### src/rtl/zoom_executor.sv
// Zoom pass engine: walks the source frame for the latched ALGORITHM code and
// writes the 2x-enlarged or 2x-reduced image row-major into destination memory.
module zoom_executor #(
    parameter int SRC_W  = 160,
    parameter int SRC_H  = 120,
    parameter int PIX_W  = 8,
    parameter int SRC_AW = 15,
    parameter int DST_AW = 17
) (
    input  logic              CLK,
    input  logic              RESET_N,
    input  logic              START,
    input  logic [1:0]        ALGORITHM,
    output logic              SRC_RD,
    output logic [SRC_AW-1:0] SRC_ADDR,
    input  logic [PIX_W-1:0]  SRC_DATA,
    output logic              DST_WE,
    output logic [DST_AW-1:0] DST_ADDR,
    output logic [PIX_W-1:0]  DST_DATA,
    output logic              BUSY,
    output logic              DONE,
    output logic [1:0]        OUT_STATE
);

    localparam int CW    = $clog2(2 * SRC_W);
    localparam int RW    = $clog2(2 * SRC_H);
    localparam int ACC_W = PIX_W + 2;

    localparam logic [1:0] ALG_NN = 2'd0;
    localparam logic [1:0] ALG_PR = 2'd1;
    localparam logic [1:0] ALG_DC = 2'd2;
    localparam logic [1:0] ALG_BA = 2'd3;

    typedef enum logic [2:0] {IDLE, RD, CAP, WR, FIN} state_t;

    state_t          state, state_nx;
    logic [1:0]      alg, alg_nx;
    logic [CW-1:0]   cx, cx_nx, x_max;
    logic [RW-1:0]   cy, cy_nx, y_max;
    logic [1:0]      sub, sub_nx;
    logic [1:0]      out_state, out_state_nx;

    logic             vld_p1;
    logic [PIX_W-1:0] pix_p1;
    logic [ACC_W-1:0] acc_p1;

    logic [31:0]       sx, sy, dx, dy, dw;
    logic [SRC_AW-1:0] src_lin;
    logic [DST_AW-1:0] dst_lin;
    logic [PIX_W-1:0]  wr_data;

    // 2x2 box average with round-half-up; the sum plus bias fits ACC_W bits.
    function automatic logic [PIX_W-1:0] round_avg4(input logic [ACC_W-1:0] sum);
        return PIX_W'((sum + ACC_W'(2)) >> 2);
    endfunction

    always_comb begin
        x_max = CW'(SRC_W / 2 - 1);
        y_max = RW'(SRC_H / 2 - 1);
        case (alg)
            ALG_NN: begin
                x_max = CW'(2 * SRC_W - 1);
                y_max = RW'(2 * SRC_H - 1);
            end
            ALG_PR: begin
                x_max = CW'(SRC_W - 1);
                y_max = RW'(SRC_H - 1);
            end
            default: ;
        endcase
    end

    always_ff @(posedge CLK or negedge RESET_N) begin
        if (!RESET_N) begin
            state     <= IDLE;
            alg       <= ALG_NN;
            cx        <= '0;
            cy        <= '0;
            sub       <= '0;
            out_state <= 2'd0;
            vld_p1    <= 1'b0;
        end else begin
            state     <= state_nx;
            alg       <= alg_nx;
            cx        <= cx_nx;
            cy        <= cy_nx;
            sub       <= sub_nx;
            out_state <= out_state_nx;
            vld_p1    <= (state == RD);
        end
    end

    always_comb begin
        state_nx     = state;
        alg_nx       = alg;
        cx_nx        = cx;
        cy_nx        = cy;
        sub_nx       = sub;
        out_state_nx = out_state;
        case (state)
            IDLE, FIN: begin
                state_nx = IDLE;
                if (START) begin
                    alg_nx   = ALGORITHM;
                    cx_nx    = '0;
                    cy_nx    = '0;
                    sub_nx   = '0;
                    state_nx = RD;
                end
            end
            RD: begin
                if (alg == ALG_BA) begin
                    if (sub == 2'd3) begin
                        sub_nx   = '0;
                        state_nx = CAP;
                    end else begin
                        sub_nx = sub + 2'd1;
                    end
                end else begin
                    state_nx = WR;
                end
            end
            CAP: state_nx = WR;
            WR: begin
                // PR fans one read out to its 2x2 block before advancing
                if (alg == ALG_PR && sub != 2'd3) begin
                    sub_nx = sub + 2'd1;
                end else begin
                    sub_nx = '0;
                    if (cx == x_max) begin
                        cx_nx = '0;
                        if (cy == y_max) begin
                            cy_nx        = '0;
                            state_nx     = FIN;
                            out_state_nx = (alg == ALG_NN || alg == ALG_PR) ? 2'd1 : 2'd2;
                        end else begin
                            cy_nx    = cy + RW'(1);
                            state_nx = RD;
                        end
                    end else begin
                        cx_nx    = cx + CW'(1);
                        state_nx = RD;
                    end
                end
            end
            default: state_nx = IDLE;
        endcase
    end

    always_comb begin
        sx = 32'(cx);
        sy = 32'(cy);
        dx = 32'(cx);
        dy = 32'(cy);
        dw = 32'(SRC_W / 2);
        case (alg)
            ALG_NN: begin
                sx = 32'(cx) >> 1;
                sy = 32'(cy) >> 1;
                dw = 32'(2 * SRC_W);
            end
            ALG_PR: begin
                dx = 2 * 32'(cx) + 32'(sub[0]);
                dy = 2 * 32'(cy) + 32'(sub[1]);
                dw = 32'(2 * SRC_W);
            end
            ALG_DC: begin
                sx = 2 * 32'(cx);
                sy = 2 * 32'(cy);
            end
            default: begin
                sx = 2 * 32'(cx) + 32'(sub[0]);
                sy = 2 * 32'(cy) + 32'(sub[1]);
            end
        endcase
        src_lin = SRC_AW'(sy * 32'(SRC_W) + sx);
        dst_lin = DST_AW'(dy * dw + dx);
    end

    // stage p1: read data returns one cycle after SRC_RD; hold it and sum it
    always_ff @(posedge CLK) begin
        if (vld_p1) pix_p1 <= SRC_DATA;
        acc_p1 <= vld_p1 ? acc_p1 + ACC_W'(SRC_DATA) : '0;
    end

    always_comb begin
        if (alg == ALG_BA)  wr_data = round_avg4(acc_p1);
        else if (vld_p1)    wr_data = SRC_DATA;
        else                wr_data = pix_p1;
    end

    assign SRC_RD    = (state == RD);
    assign DST_WE    = (state == WR);
    assign BUSY      = (state == RD) || (state == CAP) || (state == WR);
    assign DONE      = (state == FIN);
    assign OUT_STATE = out_state;
    assign SRC_ADDR  = SRC_RD ? src_lin : '0;
    assign DST_ADDR  = DST_WE ? dst_lin : '0;
    assign DST_DATA  = DST_WE ? wr_data : '0;

endmodule

### config.mk
export PLATFORM = ihp-sg13g2
export DESIGN_NAME = zoom_executor
export DESIGN_NICKNAME = d
export VERILOG_FILES = /design/src/rtl/zoom_executor.sv
export SDC_FILE = /design/constraint.sdc
export NUM_CORES = 1
export LEC_CHECK = 0
export BUFFER_PORTS_ARGS = -buffer_cell sg13g2_buf_2
export CAP_MARGIN = 5
export CORE_MARGIN = 24
export CORE_UTILIZATION = 50
export DETAILED_ROUTE_END_ITERATION = 6
export PLACE_DENSITY_LB_ADDON = 0.2
export SLEW_MARGIN = 40
export SYNTH_ARGS = -nofsm -noshare
export SYNTH_HDL_FRONTEND = slang
export SYNTH_SLANG_ARGS = --single-unit
### constraint.sdc
create_clock -name CLK -period 3.25 [get_ports CLK]
set_input_delay 0.65 -clock CLK [delete_from_list [all_inputs] [get_ports CLK]]
set_output_delay 0.65 -clock CLK [all_outputs]
set_load 0.03 [all_outputs]
Word level (Yosys, flattened, before mapping)
Cells that the tools add are included.
Cells by class
  mux-type cells: 34
  reduce and logical (&&, ||, !) cells: 16
  equality and inequality tests: 16
  bitwise logic cells: 1
  $add $sub $neg: 9
  multiply operators: 2
Operators with widths (number)
  $mux 8: 7
  $mux 9: 4
  $pmux 9 s2: 2
  $pmux 11 s3: 1
  $pmux 8 s2: 2
  $pmux 10 s3: 1
  $add 17x17->17: 1
  $mul 10x9->17: 1
  $mux 17: 1
  $add 15x15->15: 1
  $mux 15: 1
  $mux 3: 5
  $pmux 3 s4: 1
  $add 10x1->11: 1
  $mux 11: 1
  $add 10x2->10 const B: 1
  $add 10x8->10: 1
  $add 9x1->10: 1
  $mul 10x3->10 const B: 1
  $mux 10: 1
  $mux 2: 5
  $add 9x1->9 const B: 1
  $eq 9x9->1: 1
  $add 8x1->8 const B: 1
  23 further kinds: 35
Storage, ports and cells
  logic and storage cells: 87
  output and inout bits: 46
  register bits after elaboration: 45
  input bits: 13

Depth between registers and ports, before layout
Gate-level depths: netlist of the first run.
  word-level depth: 7
  depth in mapped cells: 15
  mapped depth without buffers: 10

Least setup slack after synthesis of the first run
No wires, ideal clock.
  path kind: register to output
  from: register alg[0]
  to: output SRC_ADDR[14]
  slack: 0.698 ns
  stages on the path, launching flop included: 14
  data required time: 2.600 ns
  buffers on the path: 3
  arrival time: 1.902 ns
  cell sequence: dfrbpq_1 buf_16 buf_16 mux2_1 a21o_1 buf_4 nor2b_1 xnor2_1 o21ai_1 a22oi_1 nor4_2 a21oi_2 nor4_2 mux2_1
On the way
  word-level cells in the longest chain between the ends: 5
  elaborated cells on any way between the ends: 8
  classes of those cells: 1 x add/sub; 1 x mul; 2 x eq/ne; 3 x mux; 1 x reduce/logical
Ends and longest elaborated chain
  start, declared: RTL line 37  | logic [1:0] alg, alg_nx;
  start signal, assigned: RTL line 84  | alg <= alg_nx;
  $eq 2x2->1 (tied with other cells): RTL line 156  | case (alg)
  $pmux 10 s3: RTL line 156
  $mul 10x3->10: RTL line 176  | src_lin = SRC_AW'(sy * 32'(SRC_W) + sx);
  $add 15x15->15 (*): RTL line 176
  $mux 15 (*): RTL line 197  | assign SRC_ADDR = SRC_RD ? src_lin : '0;
  end, declared: RTL line 15  | output logic [SRC_AW-1:0] SRC_ADDR,
Mark *: on every way between the ends. The rest lies on a longest branch, timed or not.

Worst setup path after layout of the first run
  from: register cy[3]
  to: output DST_ADDR[16]
On the way
  word-level cells in the longest chain between the ends: 5
Ends and longest elaborated chain
  start, declared: RTL line 39  | logic [RW-1:0] cy, cy_nx, y_max;
  start signal, assigned: RTL line 86  | cy <= cy_nx;
  $add 9x1->10: RTL line 164  | dy = 2 * 32'(cy) + 32'(sub[1]);
  $mux 10 (*): RTL line 156
  $mul 10x9->17 (*): RTL line 177  | dst_lin = DST_AW'(dy * dw + dx);
  $add 17x17->17 (*): RTL line 177
  $mux 17 (*): RTL line 198  | assign DST_ADDR = DST_WE ? dst_lin : '0;
  end, declared: RTL line 18  | output logic [DST_AW-1:0] DST_ADDR,
Marks and branches as above.

==> out/metrics.csv, run 1 <==
stage,metric,value,unit
status,status,"complete, no violations",
sta,max-fanout violation count,0,
placement,Post-DP HPWL,18.6,mm
sta,Hold Fails Final Rpt,0,
sta,Final setup viols,0,
layout,Finished Core Util,0.553,
grt,grt total ovfl,0,
sta,Max Transition Viols Final,0,
job,Max Cap Violations,0,
sta,Tmin final,3110,ps
placement,placed cells,951,
worst_hold_path,Hold WC Path Type,reg2reg,
sta,Worst Clk Skew,4.72,ps
cts,Root Driver,buf_8,
grt,global-route wire length before repair,36.9,mm
layout,Area Growth Syn to Fin,7.55,%
pwr,"Power, Total",1.13,mW
pwr,Pwr Density,96.6,nW/um^2
yosys,Yosys cell types,37,
layout,layout net count,1016,
yosys,cell area after synthesis,10800,sq um
cts,Clock transition at path regs,30,ps
worst_setup_path,crit-path max cell delay,250,ps
grt,vias in the first global route,6023,
sta,Tcrit/Tclk final,0.956,
sta,relative slew slack,0.818,
placement,Place WS,161,ps
placement,placer congestion estimate,0.500,
routing,Antenna Violating Nets Remaining,0,
sta,Fin Hold WS,296,ps
cts,CTS tree,built,
yosys,Yosys warning count,1,
floorplan,DIE HEIGHT,195,um
routing,Pre-Repair DR Iteration Count,5,
cts,cts bufs inserted,9,
floorplan,I/O pin total,59,
floorplan,Cell Rows,38,
worst_setup_path,largest fanout on the critical path,7,
worst_setup_path,"CP delay by family, top",buffers and inverters,
sta,Slew @ Worst Pin,456,ps
worst_setup_path,Setup crit start kind,flip-flop,
cts,clk sinks,45,
layout,final std cells w/o fill,1004,
yosys,sequential-to-total area share from yosys stat,0.203,
layout,# diodes,0,
cts,H-tree Lvls,3,
worst_setup_path,arrival time worst endpoint,2460,ps
floorplan,Die X,195,um
sta,fmax,322,MHz
layout,fillcell total,1252,
worst_setup_path,slowest CP cell,dfrbpq_1,
worst_setup_path,CP endpoint kind,primary output,
worst_setup_path,Setup Crit Path Kind,reg2out,
floorplan,Total Die Area,38100,sq um
worst_setup_path,CP Cell Sequence,buf_2 -> buf_1 -> xor2_1 -> o21ai_1 -> nor2_1 -> xor2_1 -> xnor2_1 -> xor2_1 -> a221oi_1 -> buf_2 -> o21ai_1 -> buf_1 -> mux2_1 -> nand3_1 -> buf_2,
routing,Final Routed Wirelength,23.6,mm
grt,largest net degree at the start of global routing,9,
yosys,Synth Register Bits,45,
placement,Port Buf Inserts,58,
sta,final setup margin,144,ps
floorplan,Tapcells,0,
grt,GR Util All Layers,0.0786,
routing,mean routed wirelength per cell,23.5,um
pwr,Leak,639,nW
yosys,Synth Area per Inst,12.3,sq um
pwr,Peak VDD IR,2.42,mV
routing,DRC Markers,0,
yosys,Mapped Cells,881,
floorplan,Starting Density,0.514,
routing,Iter 0 DRT Violations,380,
layout,layout cell share with drive strength beyond 1,0.101,
cts,"Clk Latency, worst-skew pair",170,ps
worst_setup_path,Critical path buffers and inverters,5,
grt,initial antenna violation count,0,
floorplan,Core Region,21100,sq um
routing,vias per inst,6.42,
cts,Bufs on Longest Clock Path,2,
routing,DR vias,6450,
worst_setup_path,Worst EP required,2600,ps
[layout by cell type (no fill, tap or decap), types with 25 or more instances in the layout]
cell type / Yosys / routed
dfrbpq_1: 45 / 42
a21oi_1: 68 / 68
mux2_1: 40 / 40
nor2_1: 79 / 79
buf_2: 17 / 76
nand2_1: 91 / 91
inv_1: 22 / 25
o21ai_1: 90 / 90
buf_1: 53 / 109
nand3_1: 40 / 40
nand2b_1: 31 / 31
and2_1: 37 / 37
xnor2_1: 65 / 65
[Yosys cell counts, drive strengths merged]
cell,n,area [sq um]
a21o,23,292
nor2,79,573
xnor2,65,943
nand2b,33,310
mux2,40,726
and4,1,14.5
or2,14,127
dfrbpq,45,2200
or3,5,63.5
inv,23,127
o21ai,90,816
a21oi,71,660
and2,37,336
tiehi,1,7.26
nor2b,16,149
or4,4,58.1
and3,13,165
nand4,4,43.5
a221oi,13,189
nand3,40,363
nor4,5,87.1
nand2,91,660
nand3b,12,152
buf,91,1030
nor3,24,232
xor2,18,261
a22oi,23,250
[registers in the layout, summed over array words and instances (netlist names)]
signal	cells
acc_p1	10
cx	9
cy	8
pix_p1	8
state	3
OUT_STATE	2
alg	2
sub	2
vld_p1	1
[repair_timing]
item | 4_1_cts | 5_1_grt
resized for setup | 1 | 12
setup endpoints to repair | 4 | 8
setup buffers | 8 | 33
hold buffers | 0 | 0
pin swaps | 4 | 16
[cell families (layout without fill, tap and decap cells)]
kind of cell | after synthesis | count (layout) | share of synthesized area
buffers and inverters | 114 | 220 | 0.106
XOR/XNOR | 83 | 83 | 0.111
multiplexers | 40 | 40 | 0.0670
other | 1 | 18 | 0.000670
flip-flops | 45 | 45 | 0.203
AO/OA/AOI/OAI | 220 | 220 | 0.204
AND/OR/NAND/NOR | 378 | 378 | 0.308
[per-stage QoR]
| step | setup TNS (ps) | area [sq um] |
|---|---|---|
| 2_1_floorplan | 0 | 11000 |
| 6_report | 0 | 11700 |
| 3_5_place_dp | 0 | 11100 |
| 4_1_cts | 0 | 11400 |
| 3_3_place_gp | 0 | 11100 |
| 5_1_grt | -68.4 | 11700 |
[area by class of cell]
class | instances | area [sq um] | area share
multi-input cells | 721 | 7480 | 0.642
flip-flops and latches | 45 | 2210 | 0.190
repair buffers | 185 | 1480 | 0.127
clock buffers | 9 | 212 | 0.0182
tie cells | 18 | 131 | 0.0112
inverters | 23 | 127 | 0.0109
clock inverters | 3 | 16.3 | 0.00140
[path summary, 6_finish.rpt]
check                                      from                   end  slack, ps  cells past startpoint
max reg2reg                  alg[0]$_DFFE_PN0P_     cy[6]$_DFFE_PN0P_       1150                     12
max                           cy[3]$_DFFE_PN0P_          DST_ADDR[16]        140                     15
max in group asynchronous               RESET_N      vld_p1$_DFF_PN0_       2010                      3
min reg2reg                state[2]$_DFFE_PN0P_  state[1]$_DFFE_PN0P_        300                      1
min                        state[2]$_DFFE_PN0P_  state[1]$_DFFE_PN0P_        300                      1
min in group asynchronous               RESET_N     cx[7]$_DFFE_PN0P_        730                      1
[per-layer routing]
layer,global-route usage,vias to the layer above,wire (um)
Metal3,0.120,254,10100
Metal4,0.00138,2,1410
Metal2,0.202,2939,12100
Metal1,-,3255,-
Metal5,0,-,1
[where the power goes]
| part | internal [mW] | switching, mW |
|---|---|---|
| combinational | 0.0155 | 0.0230 |
| sequential | 0.735 | 0.000871 |
| clock | 0.206 | 0.145 |
| total | 0.956 | 0.169 |
(Power assumes the default switching activity.)
==> run 2, diff against run 1 <==
==> constraint.sdc (replaced) <==
create_clock -name CLK -period 2.7 [get_ports CLK]
set_input_delay 0.54 -clock CLK [delete_from_list [all_inputs] [get_ports CLK]]
set_output_delay 0.54 -clock CLK [all_outputs]
set_load 0.03 [all_outputs]
==> out/metrics.csv, run 2 (synthesis gave the netlist of run 1 again) <==
stage,metric,value,unit,change
sta,Tcrit/Tclk final,1.03,,
sta,Max Transition Viols Final,0,,unchanged
pwr,Net Sw Frac,0.155,,+0.00472
placement,Port Buf Inserts,58,,unchanged
cts,Root Driver,buf_8,,
layout,max FFs per register,10,,unchanged
routing,Detail Route Metal4 WL,1.38,mm,-2.1%
grt,vias in the first global route,6371,,+5.8%
pwr,"Power, Total",1.36,mW,+21%
layout,Reg area,2220,sq um,+0.33%
routing,DR vias,6801,,+5.4%
sta,max-fanout violation count,0,,unchanged
layout,Multi-input gate area,7580,sq um,+1.4%
grt,global-route wire length before repair,39.3,mm,+6.7%
pwr,Peak VDD IR,4.55,mV,+88%
pwr,Clock Power Share,0.315,,+0.003
sta,unrepaired setup endpoints after global routing,true,,
layout,# diodes,0,,unchanged
grt,grt total ovfl,0,,unchanged
routing,Pre-Repair DR Iteration Count,5,,unchanged
placement,Post-DP HPWL,19.4,mm,+4.3%
routing,Iter 0 DRT Violations,423,,+11%
layout,Top reg by flops,acc_p1,,
worst_setup_path,CP endpoint kind,primary output,,
layout,layout cell share with drive strength beyond 1,0.147,,+0.0460
sta,Hold Fails Final Rpt,0,,unchanged
cts,cts bufs inserted,9,,unchanged
routing,WL Metal2,13.6,mm,+13%
sta,setup tns final,-365,ps,-365 ps
worst_setup_path,Worst EP required,2160,ps,-440 ps
worst_setup_path,Setup Crit Path Kind,reg2out,,
grt,GR Util All Layers,0.0839,,+0.00532
floorplan,Core Region,21100,sq um,unchanged
status,failing checks,setup timing,,
routing,Metal3 Wirelength,10.4,mm,+3.4%
layout,layout net count,1083,,+6.6%
routing,Final Routed Wirelength,25.5,mm,+8.0%
pwr,Comb power frac,0.035,,about the same
cts,clk sinks,45,,unchanged
pwr,Psw,0.211,mW,+25%
pwr,Pwr Density,108,nW/um^2,+12%
floorplan,Tapcells,0,,unchanged
worst_hold_path,Hold WC Path Type,reg2reg,,
cts,H-tree Lvls,3,,unchanged
floorplan,Starting Density,0.514,,unchanged
floorplan,I/O pin total,59,,unchanged
worst_setup_path,largest fanout on the critical path,7,,unchanged
cts,Bufs on Longest Clock Path,2,,unchanged
cts,CTS tree,built,,
layout,leading registers by flop count,"acc_p1 (10), cx (9)",,
grt,initial antenna violation count,0,,unchanged
worst_setup_path,Setup crit start kind,flip-flop,,
sta,fmax,359,MHz,
routing,DRC Markers,0,,unchanged
layout,"commonest cells after routing, fill and taps aside","145 x buf_1, 90 x o21ai_1, 89 x nand2_1",,
routing,Antenna Violating Nets Remaining,0,,unchanged
placement,placer congestion estimate,0.498,,-0.46%
floorplan,Die X,195,um,unchanged
floorplan,DIE HEIGHT,195,um,unchanged
routing,vias per inst,6.35,,-1.2%
pwr,total internal power,1.15,mW,+20%
worst_setup_path,arrival time worst endpoint,2240,ps,-220 ps
job,Max Cap Violations,0,,unchanged
grt,largest net degree at the start of global routing,9,,unchanged
sta,Tmin final,2780,ps,
sta,relative slew slack,0.869,,+0.0510
layout,fillcell total,1211,,-3.3%
placement,Place WS,-65.8,ps,-226 ps
sta,Slew @ Worst Pin,328,ps,-128 ps
cts,"Clk Latency, worst-skew pair",180,ps,about the same
pwr,sequential share of power,0.650,,-0.003
sta,final setup margin,-81.7,ps,-225 ps
status,status,"complete, but fails checks",,
routing,mean routed wirelength per cell,23.8,um,+1.2%
layout,Area Growth Syn to Fin,16.1,%,
cts,Clock transition at path regs,30,ps,about the same
floorplan,Cell Rows,38,,unchanged
layout,"most common cell after layout, fill and taps aside",buf_1,,
sta,Worst Clk Skew,3.38,ps,-1.34 ps
pwr,Leak,599,nW,-6.3%
floorplan,Total Die Area,38100,sq um,unchanged
sta,Final setup viols,8,,+8
==> run 2: routing by layer <==
metal   up-vias  part of all wire  track usage
Metal5        -            0.0017            0
Metal1     3381                 -            -
Metal4        6             0.054      0.00149
Metal3      290              0.41        0.127
Metal2     3124              0.53        0.218
==> run 2: critical path, cell delays in order (launching register included) <==
cell and delay [ps]:
dfrbpq_2 220, buf_1 100, mux2_1 160, o21ai_1 230, nand2_1 130, buf_1 100
a21oi_2 90, o21ai_1 90, and3_1 120, nor4_2 250, a21oi_2 120, nor4_2 160
mux2_1 190, buf_4 100
==> run 2: area by class of cell <==
type	count	share of cell area
clock inverters	3	0.00130
tie cells	18	0.0104
clock buffers	9	0.0169
flip-flops and latches	45	0.176
multi-input cells	721	0.603
repair buffers	252	0.183
inverters	23	0.0101
==> run 2: repair_timing <==
action                     in CTS  in global routing
setup endpoints to repair      10                 13
pin swaps                      23                 53
cloned                          0                  0
hold buffers                    0                  0
gates resized for setup        31                 51
setup buffers                  23                 33
==> run 2: worst paths after layout <==
kind | from | to | slack (ps) | cells after the start
max | cy[3]$_DFFE_PN0P_ | SRC_ADDR[14] | -80 | 13
min | state[2]$_DFFE_PN0P_ | state[1]$_DFFE_PN0P_ | 290 | 1
max reg2reg | cx[7]$_DFFE_PN0P_ | cy[4]$_DFFE_PN0P_ | 630 | 11
min reg2reg | state[2]$_DFFE_PN0P_ | state[1]$_DFFE_PN0P_ | 290 | 1
max in group asynchronous | RESET_N | OUT_STATE[1]$_DFFE_PN0P_ | 1770 | 2
min in group asynchronous | RESET_N | cx[6]$_DFFE_PN0P_ | 600 | 1
==> run 2: power by group through the flow <==
stage	registers, mW	logic (mW)	clock network (mW)
after global placement	0.892	0.0460	0
final	0.885	0.0476	0.430
after CTS	0.885	0.0477	0.442
after global routing	0.885	0.0528	0.470
after detailed placement	0.892	0.0474	0
after floorplan	0.892	0.0239	0
==> run 2: through the flow <==
step | util | instances | instance area [sq um] | hold slack (ps)
2_1_floorplan | - | 898 | 11000 | 260
3_3_place_gp | 0.546 | 1004 | 11500 | 274
3_5_place_dp | 0.546 | 1004 | 11500 | 285
4_1_cts | 0.572 | 1039 | 12100 | 292
5_1_grt | 0.596 | 1071 | 12600 | 305
6_report | 0.596 | 1071 | 12600 | 290
==> run 3, diff against run 2 <==
==> constraint.sdc (replaced) <==
create_clock -name CLK -period 2.7 [get_ports CLK]
set_input_delay 0.27 -clock CLK [delete_from_list [all_inputs] [get_ports CLK]]
set_output_delay 0.27 -clock CLK [all_outputs]
set_load 0.03 [all_outputs]
==> out/metrics.csv, run 3 (synthesis gave the netlist of run 1 again) <==
stage,metric,value,unit,change
grt,initial antenna violation count,0,,unchanged
routing,DR vias,6401,,-5.9%
worst_setup_path,Worst Setup SP,alg[1]$_DFFE_PN0P_,,
routing,Detail Route Metal4 WL,861,um,-38%
grt,largest net degree at the start of global routing,9,,unchanged
placement,placer congestion estimate,0.505,,+1.4%
sta,unrepaired setup endpoints after global routing,true,,
sta,setup tns final,0,ps,+365 ps
grt,grt total ovfl,0,,unchanged
layout,Area Growth Syn to Fin,9.27,%,
routing,DRC Markers,0,,unchanged
floorplan,Die X,195,um,unchanged
grt,Metal3 usage,0.124,,-0.00286
layout,Reg area,2220,sq um,about the same
floorplan,Total Die Area,38100,sq um,unchanged
pwr,Leak,629,nW,+5.1%
status,status,"complete, no violations",,
floorplan,DIE HEIGHT,195,um,unchanged
sta,Hold Fails Final Rpt,0,,unchanged
pwr,Peak VDD IR,3.46,mV,-24%
layout,"commonest cells after routing, fill and taps aside","116 x buf_1, 91 x nand2_1, 90 x o21ai_1",,
cts,hold_buf cts,0,,unchanged
worst_setup_path,CP endpoint kind,primary output,,
floorplan,Starting Density,0.514,,unchanged
layout,"most common cell after layout, fill and taps aside",buf_1,,
sta,Tmin final,2570,ps,-211 ps
layout,layout net count,1030,,-4.9%
worst_setup_path,reg2reg end,cy[2]$_DFFE_PN0P_,,
routing,Antenna Violating Nets Remaining,0,,unchanged
cts,Root Driver,buf_8,,
grt,global-route wire length before repair,37.3,mm,-5.2%
sta,Tcrit/Tclk final,0.952,,-0.0783
worst_hold_path,Hold WC Path Type,reg2reg,,
worst_setup_path,arrival time worst endpoint,2300,ps,+60 ps
sta,Max Transition Viols Final,0,,unchanged
placement,Port Buf Inserts,58,,unchanged
layout,Multi-input gate area,7500,sq um,-1.1%
routing,Metal3 Wirelength,10.1,mm,-3.4%
grt,vias in the first global route,6192,,-2.8%
grt,GR Util Metal2,0.200,,-0.0175
worst_setup_path,Setup crit start kind,flip-flop,,
layout,layout cell share with drive strength beyond 1,0.115,,-0.0317
worst_hold_path,worst min-delay path endpoint,state[1]$_DFFE_PN0P_,,
floorplan,Core Region,21100,sq um,unchanged
worst_hold_path,critical hold path startpoint,state[2]$_DFFE_PN0P_,,
layout,# diodes,0,,unchanged
routing,Pre-Repair DR Iteration Count,5,,unchanged
grt,Top Usage Layer GRT,Metal2,,
floorplan,I/O pin total,59,,unchanged
worst_setup_path,Setup Crit Path Kind,reg2out,,
routing,vias per inst,6.29,,-0.98%
worst_setup_path,Register-to-Register Setup Slack,700,ps,+70 ps
sta,Fin Hold WS,293,ps,+2.40 ps
grt,GR Util All Layers,0.0790,,-0.00489
layout,Top reg by flops,acc_p1,,
routing,mean routed wirelength per cell,23.1,um,-2.9%
worst_hold_path,WHS Path Cells,1,,unchanged
pwr,"Power, Total",1.35,mW,-1.0%
cts,clk sinks,45,,unchanged
cts,"Clk Latency, worst-skew pair",170,ps,about the same
layout,max FFs per register,10,,unchanged
pwr,Pwr Density,114,nW/um^2,+5.2%
routing,Final Routed Wirelength,23.6,mm,-7.7%
cts,Bufs on Longest Clock Path,2,,unchanged
worst_setup_path,FF-to-FF Start,alg[1]$_DFFE_PN0P_,,
worst_setup_path,largest fanout on the critical path,8,,+1
sta,max-fanout violation count,0,,unchanged
floorplan,Tapcells,0,,unchanged
sta,Worst Clk Skew,4.52,ps,+1.14 ps
cts,Clock transition at path regs,30,ps,about the same
worst_setup_path,Reg2Reg Depth,11,,unchanged
routing,WL Metal2,12.6,mm,-7.8%
sta,relative slew slack,0.858,,-0.0109
worst_setup_path,Worst EP required,2430,ps,+270 ps
sta,Final setup viols,0,,-8
sta,Slew @ Worst Pin,355,ps,+27.4 ps
job,Max Cap Violations,0,,unchanged
placement,Post-DP HPWL,18.7,mm,-4.1%
grt,GR Util Metal4,0.000345,,-0.00115
layout,leading registers by flop count,"acc_p1 (10), cx (9)",,
layout,fillcell total,1272,,+5.0%
floorplan,Cell Rows,38,,unchanged
sta,fmax,389,MHz,+8.2%
cts,H-tree Lvls,3,,unchanged
cts,cts bufs inserted,9,,unchanged
cts,CTS tree,built,,
routing,Iter 0 DRT Violations,412,,-2.6%
-- run 3: changes by cell type in the layout (fill, tap and decap cells not counted), sizes merged --
cell | previous run | this run
buf | 261 | 208
-- run 3: how the worst max path moves through the flow --
stage,endpoint,slack (ps),depth (start not counted)
6_report,DST_ADDR[14],130,15
5_1_grt,DST_ADDR[15],-30,15
4_1_cts,DST_ADDR[14],20,14
3_5_place_dp,DST_ADDR[15],110,13
3_3_place_gp,DST_ADDR[15],180,13
2_1_floorplan,SRC_ADDR[14],530,13
-- run 3: cell type report --
type                       count  area share
clock buffer                   9      0.0179
clock inverter                 3     0.00138
inverter                      23      0.0107
multi-input combinational    721       0.633
sequential                    45       0.187
tie                           18      0.0110
timing repair buffer         199       0.138
-- run 3: layer usage --
layer / vias up / share of wire
Metal1: 3286 / -
Metal2: 2923 / 0.53
Metal3: 190 / 0.43
Metal4: 2 / 0.037
Metal5: - / 0.00055
-- run 3: through the flow --
step                utilization  instances  cell area [sq um]  setup slack (ps)
floorplan                     -        898              11000               528
global placement          0.530        961              11200               182
detailed placement        0.530        961              11200               107
CTS                       0.546        985              11500              16.7
global route              0.561       1018              11800             -28.6
finish                    0.561       1018              11800               130
-- run 3: what timing repair did --
item	in CTS	in global routing
gates resized for setup	5	30
pin swaps	6	28
setup buffers	12	33
endpoints found under the setup margin	5	7
-- run 3: worst max-delay path, stage by stage, from the launching register on --
cell and delay (ps):
dfrbpq_2 220, buf_2 120, buf_4 120, nor2b_1 120, a221oi_1 100, o21ai_1 160, xor2_1 160, buf_1 120
nand3_1 50, nand3_1 110, a221oi_1 240, buf_2 140, o21ai_1 60, o21ai_1 140, mux2_1 190, buf_4 90
-- run 3: where the power goes --
part           internal (mW)  total [mW]  switching (mW)
logic                 0.0187      0.0470          0.0281
clock network          0.248       0.416           0.168
registers              0.885       0.886         0.00107
total                   1.15        1.35           0.197
